<file path="src/rtl/counter_ctrl_pkg.sv">
// Shared definitions for the burst sequencer: state encoding and default datapath width.
package counter_ctrl_pkg;

    localparam int unsigned CtrWidth = 8;

    localparam logic [1:0] StIdle  = 2'd0;
    localparam logic [1:0] StClear = 2'd1;
    localparam logic [1:0] StRun   = 2'd2;
    localparam logic [1:0] StGap   = 2'd3;

endpackage

</file>
<file path="src/rtl/len_down_counter.sv">
// Loadable down-counter used as the RUN and GAP timers; saturates at zero.
module len_down_counter #(
    parameter int unsigned Width = 9
) (
    input  logic             clk_i,
    input  logic             rst_i,
    input  logic             load_i,
    input  logic [Width-1:0] load_val_i,
    input  logic             dec_i,
    output logic [Width-1:0] count_o,
    output logic             zero_o
);

    logic [Width-1:0] count_q, count_d;

    always_comb begin
        count_d = count_q;
        if (load_i) begin
            count_d = load_val_i;
        end else if (dec_i && (count_q != '0)) begin
            count_d = count_q - 1'b1;
        end
    end

    always_ff @(posedge clk_i) begin
        if (rst_i) begin
            count_q <= '0;
        end else begin
            count_q <= count_d;
        end
    end

    assign count_o = count_q;
    assign zero_o  = (count_q == '0);

endmodule

</file>
<file path="src/rtl/counter_run_ctrl.sv">
// Burst sequencer for the enable-gated up-counter: clear, run for a programmed length,
// optional gap and automatic re-arm. All control outputs come straight from flops.
module counter_run_ctrl
    import counter_ctrl_pkg::*;
#(
    parameter int unsigned WIDTH = CtrWidth
) (
    input  logic             clk,
    input  logic             rst,
    input  logic             start,
    input  logic             stop,
    input  logic             hold,
    input  logic             auto_rearm,
    input  logic [WIDTH-1:0] run_len,
    input  logic [WIDTH-1:0] gap_len,
    output logic             cnt_en,
    output logic             cnt_clr,
    output logic             busy,
    output logic             done,
    output logic [WIDTH-1:0] remaining,
    output logic [1:0]       state
);

    localparam logic [WIDTH:0] CountOne  = {{WIDTH{1'b0}}, 1'b1};
    localparam logic [WIDTH:0] CountFull = {1'b1, {WIDTH{1'b0}}};

    logic [1:0]       state_q, state_d;
    logic [WIDTH-1:0] run_len_q, run_len_d;
    logic [WIDTH-1:0] gap_len_q, gap_len_d;
    logic             cnt_en_q, cnt_en_d;
    logic             cnt_clr_q, cnt_clr_d;
    logic             done_q, done_d;
    logic             relatch;

    logic             run_load, run_dec, run_zero;
    logic [WIDTH:0]   run_load_val, run_cnt;
    logic             gap_load, gap_dec, gap_zero;
    logic [WIDTH:0]   gap_load_val, gap_cnt;

    len_down_counter #(
        .Width (WIDTH + 1)
    ) u_run_timer (
        .clk_i      (clk),
        .rst_i      (rst),
        .load_i     (run_load),
        .load_val_i (run_load_val),
        .dec_i      (run_dec),
        .count_o    (run_cnt),
        .zero_o     (run_zero)
    );

    len_down_counter #(
        .Width (WIDTH + 1)
    ) u_gap_timer (
        .clk_i      (clk),
        .rst_i      (rst),
        .load_i     (gap_load),
        .load_val_i (gap_load_val),
        .dec_i      (gap_dec),
        .count_o    (gap_cnt),
        .zero_o     (gap_zero)
    );

    always_comb begin
        state_d      = state_q;
        run_len_d    = run_len_q;
        gap_len_d    = gap_len_q;
        done_d       = 1'b0;
        relatch      = 1'b0;
        run_load     = 1'b0;
        run_load_val = '0;
        run_dec      = 1'b0;
        gap_load     = 1'b0;
        gap_load_val = '0;
        gap_dec      = 1'b0;

        if (stop) begin
            // Abort: timers are zeroed so remaining reads 0 in IDLE.
            state_d  = StIdle;
            run_load = 1'b1;
            gap_load = 1'b1;
        end else begin
            case (state_q)
                StIdle: begin
                    if (start) begin
                        state_d = StClear;
                        relatch = 1'b1;
                    end
                end
                StClear: begin
                    state_d      = StRun;
                    run_load     = 1'b1;
                    run_load_val = (run_len_q == '0) ? CountFull : {1'b0, run_len_q};
                end
                StRun: begin
                    // Only an increment actually issued this cycle consumes the budget.
                    if (cnt_en_q) begin
                        run_dec = 1'b1;
                        if ((run_cnt == CountOne) || run_zero) begin
                            done_d = 1'b1;
                            if (!auto_rearm) begin
                                state_d = StIdle;
                            end else if (gap_len_q != '0) begin
                                state_d      = StGap;
                                gap_load     = 1'b1;
                                gap_load_val = {1'b0, gap_len_q};
                            end else begin
                                state_d = StClear;
                                relatch = 1'b1;
                            end
                        end
                    end
                end
                StGap: begin
                    gap_dec = 1'b1;
                    if ((gap_cnt == CountOne) || gap_zero) begin
                        state_d = StClear;
                        relatch = 1'b1;
                    end
                end
                default: state_d = StIdle;
            endcase
        end

        if (relatch) begin
            run_len_d = run_len;
            gap_len_d = gap_len;
        end

        cnt_en_d  = (state_d == StRun) && !hold;
        cnt_clr_d = (state_d == StClear);
    end

    always_ff @(posedge clk) begin
        if (rst) begin
            state_q   <= StIdle;
            run_len_q <= '0;
            gap_len_q <= '0;
            cnt_en_q  <= 1'b0;
            cnt_clr_q <= 1'b0;
            done_q    <= 1'b0;
        end else begin
            state_q   <= state_d;
            run_len_q <= run_len_d;
            gap_len_q <= gap_len_d;
            cnt_en_q  <= cnt_en_d;
            cnt_clr_q <= cnt_clr_d;
            done_q    <= done_d;
        end
    end

    assign cnt_en    = cnt_en_q;
    assign cnt_clr   = cnt_clr_q;
    assign done      = done_q;
    assign busy      = (state_q != StIdle);
    assign state     = state_q;
    assign remaining = run_cnt[WIDTH-1:0];

endmodule

</file>
<file path="config.mk">
export PLATFORM = asap7
export DESIGN_NAME = counter_run_ctrl
export DESIGN_NICKNAME = d
export VERILOG_FILES = /design/src/rtl/counter_ctrl_pkg.sv /design/src/rtl/len_down_counter.sv /design/src/rtl/counter_run_ctrl.sv
export SDC_FILE = /design/constraint.sdc
export NUM_CORES = 1
export LEC_CHECK = 0
export ABC_CLOCK_PERIOD_IN_PS = 285
export BUFFER_PORTS_ARGS = -buffer_cell BUFx3_ASAP7_75t_R
export CAP_MARGIN = 20
export CORE_MARGIN = 1.2
export CORE_UTILIZATION = 50
export CORNER = BC
export DETAILED_ROUTE_END_ITERATION = 10
export GPL_TIMING_DRIVEN = 1
export PLACE_DENSITY_LB_ADDON = 0.12
export SLEW_MARGIN = 40
export SYNTH_ARGS = -nofsm -noshare
export SYNTH_HDL_FRONTEND = slang
export SYNTH_SLANG_ARGS = --single-unit
</file>
<file path="constraint.sdc">
# times in ps, capacitances in fF
create_clock -name clk -period 285 [get_ports clk]
set_input_delay 57 -clock clk [delete_from_list [all_inputs] [get_ports clk]]
set_output_delay 57 -clock clk [all_outputs]
set_load 5 [all_outputs]
</file>
==> flow_summary.ini <==
[timing]
final_max_slew_viol_count = 0
worst_slew_pin_slew_ps = 118
clock-skew-final_ps = 3.74
setup-tns-final_ps = 0
max_clock_freq_ghz = 4.11
finalCriticalPeriod_ps = 243
setup_viol = 0
slew_headroom_pct = 63.1
period_share_pct = 85.4
hold_violations_final = 0
unrepaired_setup_endpoints_after_global_routing = no

[clocking]
htreeDepth = 2
clock_sinks = 39
cts-buffers-inserted = 5
cts_resized = 0
worst_skew_pair.late_latency_ps = 40
cts_hold_repair.buffers = 0
post-cts-setup-buffers = 0
cts.reportedPaths.clkPinSlew_ps = 28
clock-root-buffer = BUFx2_ASAP7_75t_R
clockBufferDepth = 2
tritoncts = built

[yosys]
synth_sequential_area_ratio_pct = 35.3
synth_top_area_cell = DFFHQNx1_ASAP7_75t_R
netlist_area_sq_um = 32.2
yosys.cell_types.count = 27
syn-mean-instance-area_sq_um = 0.122
synth_cells = 265
ys_dominant_reg_cell = DFFHQNx1_ASAP7_75t_R
synth.ff_latch_count = 39
synth_warnings = 1
post-synth-top-area-fraction_pct = 35.3
top_cells_by_area_synth = DFFHQNx1_ASAP7_75t_R (35%), OA211x2_ASAP7_75t_R (8.7%), INVx1_ASAP7_75t_R (6.2%)
synthArstFlopShare_pct = 0
synth.net_count = 287

[route]
wl_m2_microns = 276
route.vias.total = 2423
dr.first_iter.drc_count = 58
wire_length_on_m3_microns = 252
finalWirelength_microns = 615
drc_errors = 0
route.m4.wl_microns = 69
drtPass1Iterations = 4
detail-route-antenna-nets = 0
routed_via_density = 6.88
post_drt_wl_per_cell_microns = 1.75

[global_route]
gr-usage-all-layers_pct = 7.09
wire_length_of_the_first_global_routing_pass_microns = 1030
grt_start_max_net_pins = 29
grt_overflow_total = 0
via_count_of_the_first_global_routing_pass = 2187

[worst_setup_path]
worst_path_max_delay_cell = DFFHQNx1_ASAP7_75t_R
worstReg2RegEnd = gap_len_q[2]$_SDFFE_PP0P_
worstSetupStartpointType = flip-flop
reg2reg_setup_slack_ps = 42
timing.critical_path.fanout_max = 16
timing.critical_path.cells = NOR2x1 > AO21x1 > OAI21x1 > NOR2x1 > OA211x2
cpPeakStageDelay_ps = 70
path_common_cell = NOR2x1_ASAP7_75t_R
critical_path_arrival_ps = 282
worstSetupEndpointType = flip-flop
required_ps = 323
rr_startpoint = state[1]$_SDFF_PP0_
ff2ff_path_depth = 5
setup.worst_path.class = flip-flop to flip-flop

[finish]
mostFrequentLayoutCells = INVx1_ASAP7_75t_R (46), DFFHQNx1_ASAP7_75t_R (39), BUFx3_ASAP7_75t_R (38)
area_growth_pct = 13.8
multi_input_comb_area_sq_um = 17.5
filler_cell_count = 360
drive_above_1_share_pct = 34.7
finish.utilization_pct = 59.0
area.sequential_sq_um = 11.4
diodes = 0
finalNetCount = 315
most_common_library_cell_in_the_layout_ignoring_fill_and_taps = INVx1_ASAP7_75t_R

[worst_hold_path]
min_delay_worst_endpoint = u_run_timer.count_o[7]$_SDFFE_PP0P_
min_delay_path_depth = 2
hold_path_startpoint = rst
holdCritPathClass = primary input to flip-flop

[floorplanning]
design.portCount = 36
core_area_sq_um = 62.2
die_area_sq_um = 109
initial_utilization_pct = 51.8
std_cell_rows = 29
die_w_microns = 10.4
die-height_microns = 10.4

[placement]
finalWeightedCongestion = 0.561
port_buffers = 35
dp_hpwl_microns = 474

[power]
leakagePower_uw = 0.0230
vdd_drop_max_mv = 2.68
power.density_nw_per_um2 = 12900

[outcome]
status = completed

[job]
max_cap_violations = 0
-- per-layer routing --
metal | vias to the layer above | share of wire, % | GRT usage [%]
M6 | 0 | 0 | 0
M5 | 0 | 2.6 | 2.14
M7 | - | 0 | 0
M1 | 988 | - | -
M2 | 1269 | 45 | 18.0
M4 | 21 | 11 | 2.83
M3 | 145 | 41 | 11.8
-- cell usage after synthesis, types with 3 or more instances --
master	number
AND2x2_ASAP7_75t_R	13
AND3x1_ASAP7_75t_R	14
AND4x1_ASAP7_75t_R	11
AND5x1_ASAP7_75t_R	5
AO21x1_ASAP7_75t_R	9
AO221x1_ASAP7_75t_R	7
AO32x1_ASAP7_75t_R	5
AOI211x1_ASAP7_75t_R	3
AOI21x1_ASAP7_75t_R	6
BUFx2_ASAP7_75t_R	14
DFFHQNx1_ASAP7_75t_R	39
INVx1_ASAP7_75t_R	46
NAND2x1_ASAP7_75t_R	7
NOR2x1_ASAP7_75t_R	11
OA211x2_ASAP7_75t_R	24
OA21x2_ASAP7_75t_R	7
OR2x2_ASAP7_75t_R	4
OR3x1_ASAP7_75t_R	22
XNOR2x2_ASAP7_75t_R	7
-- power by group --
group | total, uW | internal, uW | switching [uW]
sequential | 232 | 220 | 11.8
combinational | 113 | 60.0 | 53.1
clock | 129 | 57.9 | 71.2
-- per-stage QoR --
step / instance area (sq um) / hold WS [ps] / setup WS [ps] / power, uW / cells
after CTS: 36.7 / 25.2 / 41.1 / 475 / 352
after global placement: 35.9 / 41.0 / 42.6 / 353 / 344
after detailed placement: 35.9 / 40.8 / 36.2 / 353 / 344
final: 36.7 / 26.0 / 41.5 / 475 / 352
after floorplan: 32.2 / 39.3 / 53.3 / 334 / 265
after global routing: 36.7 / 25.1 / 29.4 / 488 / 352
-- worst max-delay path: cells and delay by family, from the launching register on --
kind | cells | cell delay (ps)
AOI/OAI and AO/OA | 3 | 90
and+or+nand+nor | 2 | 80
DFF | 1 | 70
-- area by class of cell --
cell class	count	share of cell area, %
well taps	58	4.61
clock buffers	7	1.95
repair buffers	38	9.06
flip-flops and latches	39	31.0
clock inverters	1	0.199
inverters	46	5.48
multi-input cells	163	47.7
-- worst max path at each step --
stage                                              startpoint                        end  cells after the start
after CTS                                 state[1]$_SDFF_PP0_  gap_len_q[2]$_SDFFE_PP0P_                      5
after global routing                      state[1]$_SDFF_PP0_  gap_len_q[2]$_SDFFE_PP0P_                      5
after floorplan           u_run_timer.count_o[7]$_SDFFE_PP0P_  run_len_q[7]$_SDFFE_PP0P_                      6
final                                     state[1]$_SDFF_PP0_  gap_len_q[2]$_SDFFE_PP0P_                      5
after global placement                    state[1]$_SDFF_PP0_  gap_len_q[1]$_SDFFE_PP0P_                      5
after detailed placement                  state[1]$_SDFF_PP0_  run_len_q[7]$_SDFFE_PP0P_                      5
-- flip-flops by register name (all words and copies together), names as in the netlist --
register / count
cnt_clr: 1
u_gap_timer.count_o: 9
cnt_en: 1
run_len_q: 8
gap_len_q: 8
u_run_timer.count_o: 9
state: 2
done: 1
-- cell families after synthesis --
logic type | synth area share [%]
and+or+nand+nor | 26.3
xor gates and xnor gates | 3.48
AOI/OAI and AO/OA | 24.5
DFF | 35.3
buffers and inverters | 10.4
Power figures use the tool's default switching activity.
